## src/rtl/mii_rx_nibble_packer.sv

```systemverilog
// ---------------------------------------------------------------------------
// mii_rx_nibble_packer
//
// Receive-side MII nibble-to-byte packer. Runs entirely on MII_RX_CLK rising
// edges, directly behind the PHY receive pins. Optionally hunts and strips
// preamble/SFD, assembles data bytes low nibble first, counts frame length
// (saturating at MAX_FRAME_BYTES+1) and reports per-frame status on a
// one-cycle FRAME_DONE pulse.
//
// Optional feature macro: MII_RX_CRC_CHECK_EN
//   defined   : CRC-32 (IEEE 802.3, reflected, init all-ones) runs over every
//               emitted byte, FCS included; FRAME_CRC_OK reports residue
//               match on a good frame.
//   undefined : no CRC logic, FRAME_CRC_OK tied low.
//
// Ports
//   MII_RX_CLK     in   receive clock (25 MHz / 2.5 MHz)
//   MII_RX_RESETN  in   asynchronous active-low reset
//   MII_RXD[3:0]   in   receive nibble
//   MII_RX_DV      in   receive data valid
//   MII_RX_ER      in   receive error
//   BYTE_DATA[7:0] out  assembled byte {high, low}; holds between strobes
//   BYTE_VALID     out  one-cycle byte strobe
//   BYTE_SOF       out  with BYTE_VALID on the first data byte of a frame
//   BYTE_ERR       out  with BYTE_VALID if RX_ER was seen on either nibble
//   FRAME_DONE     out  one-cycle end-of-frame pulse
//   FRAME_LEN      out  data bytes received (saturating), during FRAME_DONE
//   FRAME_BAD      out  RX_ER / odd nibbles / oversize / bad preamble
//   FRAME_CRC_OK   out  FCS residue matched and frame not bad
// ---------------------------------------------------------------------------
module mii_rx_nibble_packer #(
  parameter bit STRIP_PREAMBLE  = 1'b1,
  parameter int MAX_FRAME_BYTES = 1522,
  parameter int LEN_W           = 11
) (
  input  logic             MII_RX_CLK,
  input  logic             MII_RX_RESETN,
  input  logic [3:0]       MII_RXD,
  input  logic             MII_RX_DV,
  input  logic             MII_RX_ER,
  output logic [7:0]       BYTE_DATA,
  output logic             BYTE_VALID,
  output logic             BYTE_SOF,
  output logic             BYTE_ERR,
  output logic             FRAME_DONE,
  output logic [LEN_W-1:0] FRAME_LEN,
  output logic             FRAME_BAD,
  output logic             FRAME_CRC_OK
);

  localparam logic [LEN_W-1:0] MAX_CNT = LEN_W'(MAX_FRAME_BYTES);
  localparam logic [LEN_W-1:0] SAT_CNT = LEN_W'(MAX_FRAME_BYTES + 1);
  localparam logic [3:0]       NIB_PRE = 4'h5;
  localparam logic [3:0]       NIB_SFD = 4'hD;

  typedef enum logic [2:0] {
    ST_IDLE,
    ST_HUNT,
    ST_LOW,
    ST_HIGH,
    ST_DISCARD
  } state_e;

  state_e           state_q, state_d;

  // datapath / frame tracking
  logic [3:0]       lo_nib_q, lo_nib_d;
  logic             lo_er_q, lo_er_d;
  logic [LEN_W-1:0] cnt_q, cnt_d;
  logic             err_q, err_d;      // sticky RX_ER seen with DV
  logic             ovf_q, ovf_d;      // byte count went past MAX
  // armed: DV has been seen low since reset. A burst that starts while not
  // armed was already running at reset release and must be skipped silently.
  logic             armed_q, armed_d;
  logic             silent_q, silent_d;

  // registered outputs
  logic [7:0]       byte_data_q, byte_data_d;
  logic             byte_valid_q, byte_valid_d;
  logic             byte_sof_q, byte_sof_d;
  logic             byte_err_q, byte_err_d;
  logic             frame_done_q, frame_done_d;
  logic [LEN_W-1:0] frame_len_q, frame_len_d;
  logic             frame_bad_q, frame_bad_d;

  logic             dv_er;
  logic             emit;
  logic [7:0]       byte_nxt;
  logic             sof_nxt;

  assign dv_er    = MII_RX_DV & MII_RX_ER;
  assign byte_nxt = {MII_RXD, lo_nib_q};
  assign sof_nxt  = (cnt_q == '0);
  // a byte goes out only while the frame is still within MAX_FRAME_BYTES
  assign emit     = (state_q == ST_HIGH) && MII_RX_DV && (cnt_q < MAX_CNT);

  // -------------------------------------------------------------------------
  // FSM: state register
  // -------------------------------------------------------------------------
  always_ff @(posedge MII_RX_CLK or negedge MII_RX_RESETN) begin
    if (!MII_RX_RESETN) state_q <= ST_IDLE;
    else                state_q <= state_d;
  end

  // -------------------------------------------------------------------------
  // FSM: next state
  // -------------------------------------------------------------------------
  always_comb begin
    state_d = state_q;
    unique case (state_q)
      ST_IDLE: begin
        if (MII_RX_DV) begin
          if (!armed_q)            state_d = ST_DISCARD;
          else if (STRIP_PREAMBLE) state_d = ST_HUNT;
          else                     state_d = ST_HIGH;
        end
      end
      ST_HUNT: begin
        if (!MII_RX_DV)              state_d = ST_IDLE;
        else if (MII_RXD == NIB_PRE) state_d = ST_HUNT;
        else if (MII_RXD == NIB_SFD) state_d = ST_LOW;
        else                         state_d = ST_DISCARD;
      end
      ST_LOW:     state_d = MII_RX_DV ? ST_HIGH : ST_IDLE;
      ST_HIGH:    state_d = MII_RX_DV ? ST_LOW  : ST_IDLE;
      ST_DISCARD: if (!MII_RX_DV) state_d = ST_IDLE;
      default:    state_d = ST_IDLE;
    endcase
  end

  // -------------------------------------------------------------------------
  // FSM: outputs and datapath
  // -------------------------------------------------------------------------
  always_comb begin
    lo_nib_d     = lo_nib_q;
    lo_er_d      = lo_er_q;
    cnt_d        = cnt_q;
    err_d        = err_q | dv_er;
    ovf_d        = ovf_q;
    armed_d      = armed_q | ~MII_RX_DV;
    silent_d     = silent_q;
    byte_data_d  = byte_data_q;
    byte_valid_d = 1'b0;
    byte_sof_d   = 1'b0;
    byte_err_d   = 1'b0;
    frame_done_d = 1'b0;
    frame_len_d  = '0;
    frame_bad_d  = 1'b0;

    unique case (state_q)
      ST_IDLE: begin
        if (MII_RX_DV) begin
          // new burst: clear per-frame tracking; the nibble is only data
          // when preamble stripping is off
          cnt_d    = '0;
          ovf_d    = 1'b0;
          err_d    = MII_RX_ER;
          silent_d = ~armed_q;
          lo_nib_d = MII_RXD;
          lo_er_d  = MII_RX_ER;
        end
      end
      ST_HUNT: begin
        if (!MII_RX_DV) begin
          // preamble-only burst
          frame_done_d = 1'b1;
          frame_bad_d  = 1'b1;
        end
      end
      ST_LOW: begin
        if (MII_RX_DV) begin
          lo_nib_d = MII_RXD;
          lo_er_d  = MII_RX_ER;
        end else begin
          frame_done_d = 1'b1;
          frame_len_d  = cnt_q;
          frame_bad_d  = err_q | ovf_q;
        end
      end
      ST_HIGH: begin
        if (MII_RX_DV) begin
          if (emit) begin
            byte_valid_d = 1'b1;
            byte_data_d  = byte_nxt;
            byte_sof_d   = sof_nxt;
            byte_err_d   = lo_er_q | MII_RX_ER;
            cnt_d        = cnt_q + 1'b1;
          end else begin
            cnt_d = SAT_CNT;
            ovf_d = 1'b1;
          end
        end else begin
          // odd nibble count: the latched low nibble is dropped
          frame_done_d = 1'b1;
          frame_len_d  = cnt_q;
          frame_bad_d  = 1'b1;
        end
      end
      ST_DISCARD: begin
        if (!MII_RX_DV) begin
          frame_done_d = ~silent_q;
          frame_bad_d  = ~silent_q;
        end
      end
      default: ;
    endcase
  end

  always_ff @(posedge MII_RX_CLK or negedge MII_RX_RESETN) begin
    if (!MII_RX_RESETN) begin
      lo_nib_q     <= '0;
      lo_er_q      <= 1'b0;
      cnt_q        <= '0;
      err_q        <= 1'b0;
      ovf_q        <= 1'b0;
      armed_q      <= 1'b0;
      silent_q     <= 1'b0;
      byte_data_q  <= '0;
      byte_valid_q <= 1'b0;
      byte_sof_q   <= 1'b0;
      byte_err_q   <= 1'b0;
      frame_done_q <= 1'b0;
      frame_len_q  <= '0;
      frame_bad_q  <= 1'b0;
    end else begin
      lo_nib_q     <= lo_nib_d;
      lo_er_q      <= lo_er_d;
      cnt_q        <= cnt_d;
      err_q        <= err_d;
      ovf_q        <= ovf_d;
      armed_q      <= armed_d;
      silent_q     <= silent_d;
      byte_data_q  <= byte_data_d;
      byte_valid_q <= byte_valid_d;
      byte_sof_q   <= byte_sof_d;
      byte_err_q   <= byte_err_d;
      frame_done_q <= frame_done_d;
      frame_len_q  <= frame_len_d;
      frame_bad_q  <= frame_bad_d;
    end
  end

  assign BYTE_DATA  = byte_data_q;
  assign BYTE_VALID = byte_valid_q;
  assign BYTE_SOF   = byte_sof_q;
  assign BYTE_ERR   = byte_err_q;
  assign FRAME_DONE = frame_done_q;
  assign FRAME_LEN  = frame_len_q;
  assign FRAME_BAD  = frame_bad_q;

`ifdef MII_RX_CRC_CHECK_EN
  // -------------------------------------------------------------------------
  // CRC-32 over emitted bytes. The register restarts from all-ones on the
  // SOF byte; after data+FCS a good frame leaves the fixed residue.
  // -------------------------------------------------------------------------
  localparam logic [31:0] CRC_POLY    = 32'hEDB8_8320;
  localparam logic [31:0] CRC_RESIDUE = 32'hDEBB_20E3;

  logic [31:0] crc_q, crc_d;
  logic        crc_ok_q, crc_ok_d;

  function automatic logic [31:0] crc32_byte(input logic [31:0] c_in,
                                             input logic [7:0]  d);
    logic [31:0] c;
    c = c_in;
    for (int i = 0; i < 8; i++) begin
      c = (c >> 1) ^ (CRC_POLY & {32{c[0] ^ d[i]}});
    end
    return c;
  endfunction

  always_comb begin
    crc_d    = crc_q;
    crc_ok_d = 1'b0;
    if (emit) crc_d = crc32_byte(sof_nxt ? 32'hFFFF_FFFF : crc_q, byte_nxt);
    // cnt_q != 0 keeps a stale register from an earlier frame out of play
    if (frame_done_d && !frame_bad_d && (cnt_q != '0))
      crc_ok_d = (crc_q == CRC_RESIDUE);
  end

  always_ff @(posedge MII_RX_CLK or negedge MII_RX_RESETN) begin
    if (!MII_RX_RESETN) begin
      crc_q    <= 32'hFFFF_FFFF;
      crc_ok_q <= 1'b0;
    end else begin
      crc_q    <= crc_d;
      crc_ok_q <= crc_ok_d;
    end
  end

  assign FRAME_CRC_OK = crc_ok_q;
`else
  assign FRAME_CRC_OK = 1'b0;
`endif

endmodule

```

## config.mk

```make
export PLATFORM = asap7
export DESIGN_NAME = mii_rx_nibble_packer
export DESIGN_NICKNAME = d
export VERILOG_FILES = /design/src/rtl/mii_rx_nibble_packer.sv
export SDC_FILE = /design/constraint.sdc
export NUM_CORES = 1
export LEC_CHECK = 0
export BUFFER_PORTS_ARGS = -buffer_cell BUFx2_ASAP7_75t_R
export CORE_MARGIN = 0.75
export CORE_UTILIZATION = 58
export CORNER = BC
export DETAILED_ROUTE_END_ITERATION = 12
export PLACE_DENSITY = 0.9
export SYNTH_ARGS = -nofsm -noshare
export SYNTH_HDL_FRONTEND = slang
export SYNTH_SLANG_ARGS = --single-unit
```

## constraint.sdc

```tcl
# times in ps, capacitances in fF
create_clock -name MII_RX_CLK -period 280 [get_ports MII_RX_CLK]
set_input_delay 14 -clock MII_RX_CLK [delete_from_list [all_inputs] [get_ports MII_RX_CLK]]
set_output_delay 14 -clock MII_RX_CLK [all_outputs]
set_load 1 [all_outputs]
```

# After elaboration in Yosys (flattened, before gate mapping)

Cells that the tools add are included.

Register bits after elaboration: 47
Bits of input ports: 8
Output and inout port bits: 25
Word-level logic and storage cells: 84

Add/sub/neg operators: 1
Order comparisons: 1
Eq/ne operators: 10
Muxes and demuxes: 34
Bitwise operators: 8
Reductions and logical operators: 15

Operators by type and width:

| operator                                                        | count |
|---|---|
| 11-bit two-way mux                                              | 4 |
| 11-bit case mux with 2 select lines                             | 1 |
| 3-bit two-way mux                                               | 6 |
| 1-bit two-way mux                                               | 17 |
| 3-bit case mux with 5 select lines                              | 1 |
| 11-bit by 1-bit adder with 11-bit output, second input constant | 1 |
| 11-bit logical NOT                                              | 1 |
| 11-bit less-than comparator, second input constant              | 1 |
| 2-bit inequality test, second input constant                    | 4 |
| 2-bit AND reduction                                             | 4 |
| 3-bit by 2-bit == test with 1-bit output, second input constant | 2 |
| 2-bit OR reduction                                              | 3 |
| 4-bit by 3-bit == test with 1-bit output, second input constant | 1 |
| 4-bit == test, second input constant                            | 1 |
| 2-bit two-way mux                                               | 2 |
| 1-bit OR                                                        | 4 |
| 1-bit case mux with 2 select lines                              | 2 |
| 4-bit AND reduction                                             | 1 |
| 3-bit by 1-bit == test with 1-bit output, second input constant | 1 |
| 3-bit == test, second input constant                            | 1 |
| 3-bit logical NOT                                               | 1 |
| 1-bit NOT                                                       | 3 |
| 1-bit case mux with 3 select lines                              | 1 |
| 3-bit AND reduction                                             | 1 |
| other kinds (4)                                                 | 5 |

# Depth between registers and ports, before layout

Gate-level depths: netlist (run 1).

Depth in word-level cells: 6
Gate-level depth with buffers: 8
Depth with buffers taken out: 5

# Least setup slack after synthesis (run 1)

Ideal clock, no wire load.

Kind: register -> register
Start point: register cnt_q[5]
End point: register byte_data_q[1], in the netlist BYTE_DATA[1]
Library setup time: 14.6 ps
Arrival time: 194.1 ps
Slack: 71.3 ps
Stages on the path, launching flop included: 8
Clock period less this slack: 208.7 ps
Path through: DFFASRHQNx1 > OR3x1 > OR5x1 > OA21x2 > BUFx6f > BUFx4f > NAND2x1 > OA21x2

Cells in the longest elaborated chain, start to end: 3

RTL lines:

| what                                 | line | source |
|---|---|---|
| start: declaration                   | 69   | `logic [LEN_W-1:0] cnt_q, cnt_d;` |
| start signal: assignment             | 228  | `cnt_q <= cnt_d;` |
| 11-bit less-than comparator          | 95   | `assign emit = (state_q == ST_HIGH) && MII_RX_DV && (cnt_q < MAX_CNT);` |
| 1-bit logical AND                    | 95   |  |
| 3-bit AND reduction (no source line) | --   |  |
| end signal: assignment               | 233  | `byte_data_q <= byte_data_d;` |
| end: declaration                     | 78   | `logic [7:0] byte_data_q, byte_data_d;` |

No other way between the ends.
A chain may end at the register's enable or synchronous reset.

# Final worst setup path (run 1)

Start point: register cnt_q[5]
End point: register byte_data_q[2], in the netlist BYTE_DATA[2]

Same word-level chain as after synthesis.

==> results of run 1 <==
layout by cell type, fill, tap and decap left out, types with 2 or more instances in the layout:
cell	count
NAND2x1	11
NOR2x1	25
AOI221x1	7
INVx1	42
DFFASRHQNx1	47
OR3x1	9
AO21x1	27
AND4x1	4
AND3x1	7
OA21x2	14
OR2x2	6
OR5x1	2
BUFx3	4
AOI21x1	5
BUFx2	50
TIEHIx1	47
logic make-up after synthesis:
group | Yosys count | synth area share [%]
and+or+nand+nor | 67 | 17.8
AOI/OAI and AO/OA | 58 | 19.3
buffers and inverters | 57 | 9.84
DFF | 47 | 52.8
other | 2 | 0.259
per-layer routing:
metal	GRT usage (%)	vias to the layer above	wire (um)
M7	0	-	0
M6	0	0	0
M5	2.61	0	13
M4	3.07	18	58
M3	18.0	138	291
M2	16.6	1206	173
M1	-	867	-
report_power, final:
part | internal, uW | switching [uW] | total (uW) | leakage [uW]
Clock | 28.9 | 72.4 | 101 | 0.000261
Combinational | 37.0 | 46.7 | 83.7 | 0.0121
Sequential | 179 | 14.5 | 193 | 0.00494
Total | 245 | 134 | 379 | 0.0173
area by class of cell:
cell class / instances / area [um2]
tie cells: 48 / 2.10
clock buffers: 6 / 0.437
flip-flops and latches: 47 / 17.8
multi-input cells: 125 / 12.5
well taps: 56 / 1.63
repair buffers: 48 / 3.56
inverters: 42 / 1.84
fillers: 332 / 17.6
worst max-delay path: stages (launching register included):
cell and delay (ps):
DFFASRHQNx1 59, OR3x1 30, OR5x1 36, OA21x2 38, BUFx3 35, NAND2x1 13, OA21x2 16
per-stage QoR:
stage / setup slack, ps / cell area (um2) / cells / total power (uW) / util, %
finish: 36.0 / 39.9 / 372 / 379 / 69.4
global placement: 45.4 / 38.5 / 353 / 276 / 66.9
global route: 29.2 / 39.9 / 372 / 393 / 69.4
CTS: 37.7 / 39.9 / 372 / 379 / 69.4
floorplan: 71.3 / 35.8 / 277 / 260 / -
detailed placement: 42.6 / 38.5 / 353 / 278 / 66.9
flip-flops by register name, indices dropped and copies added (netlist names), 3 cells and up:
signal	cells
BYTE_DATA	8
FRAME_LEN	11
cnt_q	11
lo_nib_q	4
state_q	3
synth_stat cells (all sizes together):
library cell  number  area (um2)
OAI22              1       0.146
DFFASRHQN         47        17.8
OA211              1       0.117
OR2                6       0.525
OR4                1       0.102
AND5               1       0.117
OA21              14        1.43
AND2               1      0.0875
AO21              27        2.36
OR5                2       0.233
AND3               7       0.612
NAND2             11       0.962
OR3                9       0.787
NOR2              25        2.19
BUF               15        1.49
INV               42        1.84
AOI221             7        1.43
OA22               1       0.146
AND4               4       0.408
AOI21              5       0.583
AO22               1       0.131
TIEHI              1      0.0437
TIELO              1      0.0437
AOI211             1       0.175
worst max-delay path by stage:
stage | end | slack [ps] | depth (start not counted)
after floorplan | BYTE_DATA[1] | 71 | 7
after global placement | BYTE_DATA[0] | 45 | 6
after detailed placement | BYTE_DATA[0] | 43 | 6
after CTS | BYTE_DATA[2] | 38 | 6
after global routing | BYTE_DATA[0] | 29 | 6
final | BYTE_DATA[2] | 36 | 6
what timing repair did:
action / CTS / global route
setup buffers: 0 / 0
setup endpoints to repair: 0 / 0
hold buffers: 13 / 0
hold endpoints to repair: 16 / 0
==> summary.md, run 1 <==
| Metric | Value |
|---|---|
| Final WL | 537 um |
| Worst IR Drop VDD | between 0.002 and 0.0025 V |
| Leakage power | 0.0173 uW |
| Hold WC Path Type | in -> async |
| IO Pins | 33 |
| Worst Skew | ~3.7 ps |
| Post-synthesis sequential area ratio | 52.8% |
| HPWL after DPL | roughly 380 um |
| Chip Height | 9.13 um |
| Worst R2R Start | cnt_q[5] |
| Failing checks | negative hold slack |
| Clock root buffer | BUFx2 |
| RSZ-0062 raised after global routing | false |
| WL/cell | 1.44 um |
| Crit path from | cnt_q[5] |
| Die area | 83.4 um2 |
| R2R setup slack | between 30 and 40 ps |
| Fin Setup TNS | 0 ps |
| Clock latency on the worst-skew pair | 40 ps |
| Maximum level of the CTS H-tree | 2 |
| Status | finished, violations left |
| Startpoint types | flop |
| CTS tree | built |
| R2R Path End | BYTE_DATA[2] |
| Die width | 9.13 um |
| TritonRoute pass-1 iters | 2 |
| Tmin final | 244 ps |
| Clock tree sinks | 47 |
| Slew Limit Headroom | 47.3% |
| Via count | about 2200 |
| Gr usage total | 8.30% |
| # setup viols final | 0 |
| Layout area overhead | 18.2% |
| CP Class | reg -> reg |
| Reg2Reg Depth | 6 |
| Initial DRC count | 51 |
| Max Cap Viol | 0 |
| # nets final | 325 |
| Fin crit share | between 80% and 90% |
| Synth cell types | 28 |
| Largest net degree at the start of global routing | 48 |
| Synth Register Bits | 47 |
| Clk pin slew, worst setup/hold paths | 27 ps |
| Share of cells above drive strength 1 | between 20% and 30% |
| DRC | 0 |
| Post-cts resize count | 0 |
| Global-route wire length before repair | ~900 um |
| Slew at the pin with the worst max-slew slack | approximately 170 ps |
| Site row count | 28 |
| Diode count | 0 |
| Req. time, crit path | 307 ps |
| RePlAce Congestion | slightly above 0.5 |
| Post-route antenna net violation count | 0 |
| Final hold viol count | 14 |
| Crit path arrival time | 271 ps |
| Global route total overflow | 0 |
| Crit end category | flop |
| IO buf count | 31 |
| Vias in the first global route | 2160 |
| Synth warn | 1 |
| Core area | 57.6 um2 |
| Max clock buf depth | 2 |
| Synthesized area | 33.8 um2 |
| Power Dens Cells | about 9500 nW/um2 |
| Detail-routed via count per cell | 5.99 |
| Hold WS | -5.79 ps |
| Max-slew violations | 0 |
| Post-synthesis average cell area | 0.146 um2 |
| CTS buffer count | 5 |
| Starting Density | 58.7% |
| Critical path peak fanout | 19 |
| Synthesized netlist cell count | 231 |
| Fmax | 4100 MHz |
Note: power is estimated with default switching activity, not from simulation.
==> run 2, diff against run 1 <==
- CORE_UTILIZATION: 58 -> 62
- PLACE_DENSITY: 0.9 -> 0.95
- clock period: 280 -> 297 ps (I/O delays scaled with it)
==> run 2 against run 1 <==
Compared with the run above:
- the flow now finishes without violations
- worst hold slack better by 13 ps
- cell count is 1.1% lower
- fmax is 1.0% higher
- critical path depth stayed put
- sequential cell count stayed put
- non-clock buffer count is 3 lower
- wire length is 0.37% lower
- largest power group unchanged
- sequential power is 5% lower
- via count is 1.7% higher
- clock skew is 0.25 ps higher
- clock power hardly changed
==> summary.md, run 2 (synthesis results as in run 1) <==
| Metric | Value |
|---|---|
| Die width | around 9 um |
| Final hold viol count | 0 |
| Detail-routed via count per cell | 6.16 |
| Most frequent cells in the layout | BUFx2, DFFASRHQNx1, TIEHIx1, INVx1, AO21x1 |
| Post-cts resize count | 0 |
| Maximum level of the CTS H-tree | 2 |
| Worst R2R Start | cnt_q[4] |
| Max clock buf depth | 2 |
| CTS tree | built |
| Max Cap Viol | 0 |
| Global route total overflow | 0 |
| Fmax | 4140 MHz |
| Tmin final | 242 ps |
| Postcts setup bufs | 0 |
| RePlAce Congestion | 0.531 |
| Via count | 2267 |
| Gr usage total | 8.94% |
| IO Pins | 33 |
| CP Class | reg -> reg |
| Power Dens Cells | 9120 nW/um2 |
| WL/cell | between 1 and 1.5 um |
| Slew Limit Headroom | between 50% and 60% |
| Clk pin slew, worst setup/hold paths | 30 ps |
| Clock latency on the worst-skew pair | 41 ps |
| Slew at the pin with the worst max-slew slack | ~150 ps |
| Vias in the first global route | 2059 |
| Crit path arrival time | 270 ps |
| # setup viols final | 0 |
| DRC | 0 |
| Worst IR Drop VDD | 0.00276 V |
| IO buf count | 31 |
| Worst Skew | 3.92 ps |
| Status | completed |
| Clock tree sinks | 47 |
| Fin Setup TNS | 0 ps |
| Die area | around 79 um2 |
| Critical path peak fanout | 24 |
| Hold WS | about 7.3 ps |
| CTS buffer count | 5 |
| Hold WC Path Type | in -> async |
| Core area | 53.5 um2 |
| Diode count | 0 |
| Largest net degree at the start of global routing | 48 |
| Layout area overhead | 17.7% |
| Crit end category | flop |
| Commonest non-fill, non-tap cell in the layout | BUFx2 |
| Clock root buffer | BUFx2 |
| Crit path from | cnt_q[4] |
| Place WS | 62.7 ps |
| Post-route antenna net violation count | 0 |
| Startpoint types | flop |
| Site row count | 27 |
| Worst setup margin | roughly 55 ps |
| Chip Height | 8.88 um |
| Reg2Reg Depth | 6 |
| Max-slew violations | 0 |
| Post-route core utilization | between 70% and 80% |
| RSZ-0062 raised after global routing | false |
| HPWL after DPL | 366 um |
| R2R Path End | BYTE_DATA[7] |
| Setup crit end | BYTE_DATA[7] |
| Final Power | roughly 360 uW |
| Global-route wire length before repair | roughly 900 um |
| TritonRoute pass-1 iters | 4 |
| R2R setup slack | roughly 55 ps |
| Leakage power | 0.0170 uW |
| Req. time, crit path | 325 ps |
| Initial DRC count | 64 |
| Final WL | 535 um |
| # nets final | 322 |
| Fin crit share | about 81% |
| Share of cells above drive strength 1 | 23.9% |
| Starting Density | between 60% and 70% |
## run 2: cell count changes in the layout (fill, tap and decap cells not counted)
cell / delta
BUFx6f: +1
INVx3: +1
BUFx3: -4
## run 2: how the worst min path moves through the flow
stage | end | slack [ps] | cells past startpoint | from
2_1_floorplan | BYTE_DATA[0] | -2 | 0 | MII_RX_RESETN
3_5_place_dp | err_q | 31 | 2 | MII_RX_ER
3_3_place_gp | err_q | 32 | 2 | MII_RX_ER
4_1_cts | FRAME_DONE | 0.09 | 3 | MII_RX_DV
5_1_grt | lo_nib_q[1] | 9 | 4 | MII_RXD[1]
6_report | FRAME_LEN[6] | 7 | 2 | MII_RX_RESETN
## run 2: metal layers
layer  wire (um)  vias up  track usage (%)
M6             0        0                0
M2           177     1251             19.1
M1             -      862                -
M4            49       24             2.65
M7             0        -                0
M3           292      130             19.1
M5            15        0             2.72
## run 2: cell type report
class,instances,area [um2]
Clock buffer,6,0.437
Clock inverter,1,0.0729
Fill cell,262,13.8
Inverter,42,1.84
Multi-Input combinational cell,125,12.5
Sequential cell,47,17.8
Tap cell,54,1.57
Tie cell,48,2.10
Timing Repair Buffer,45,3.35
## run 2: critical path: stages, from the launching register on
cell and delay, ps:
DFFASRHQNx1 65, OR3x1 32, OR5x1 36, OA21x2 34, BUFx6f 26, NAND2x1 12, OA21x2 16
## run 2: timing repair
item                                    in CTS  in global routing
hold buffers                                11                  2
endpoints found under the setup margin       0                  0
endpoints found under the hold margin       16                  9
## run 2: metrics by stage
stage	std cells	area, um2
after global placement	348	38.3
after floorplan	277	35.8
after global routing	368	39.7
after detailed placement	348	38.3
final	368	39.7
after CTS	366	39.6
## run 2: power by group
part	switching [uW]	internal, uW	total, uW
Combinational	41.6	34.2	75.8
Clock	73.1	29.2	102
Sequential	15.6	169	184
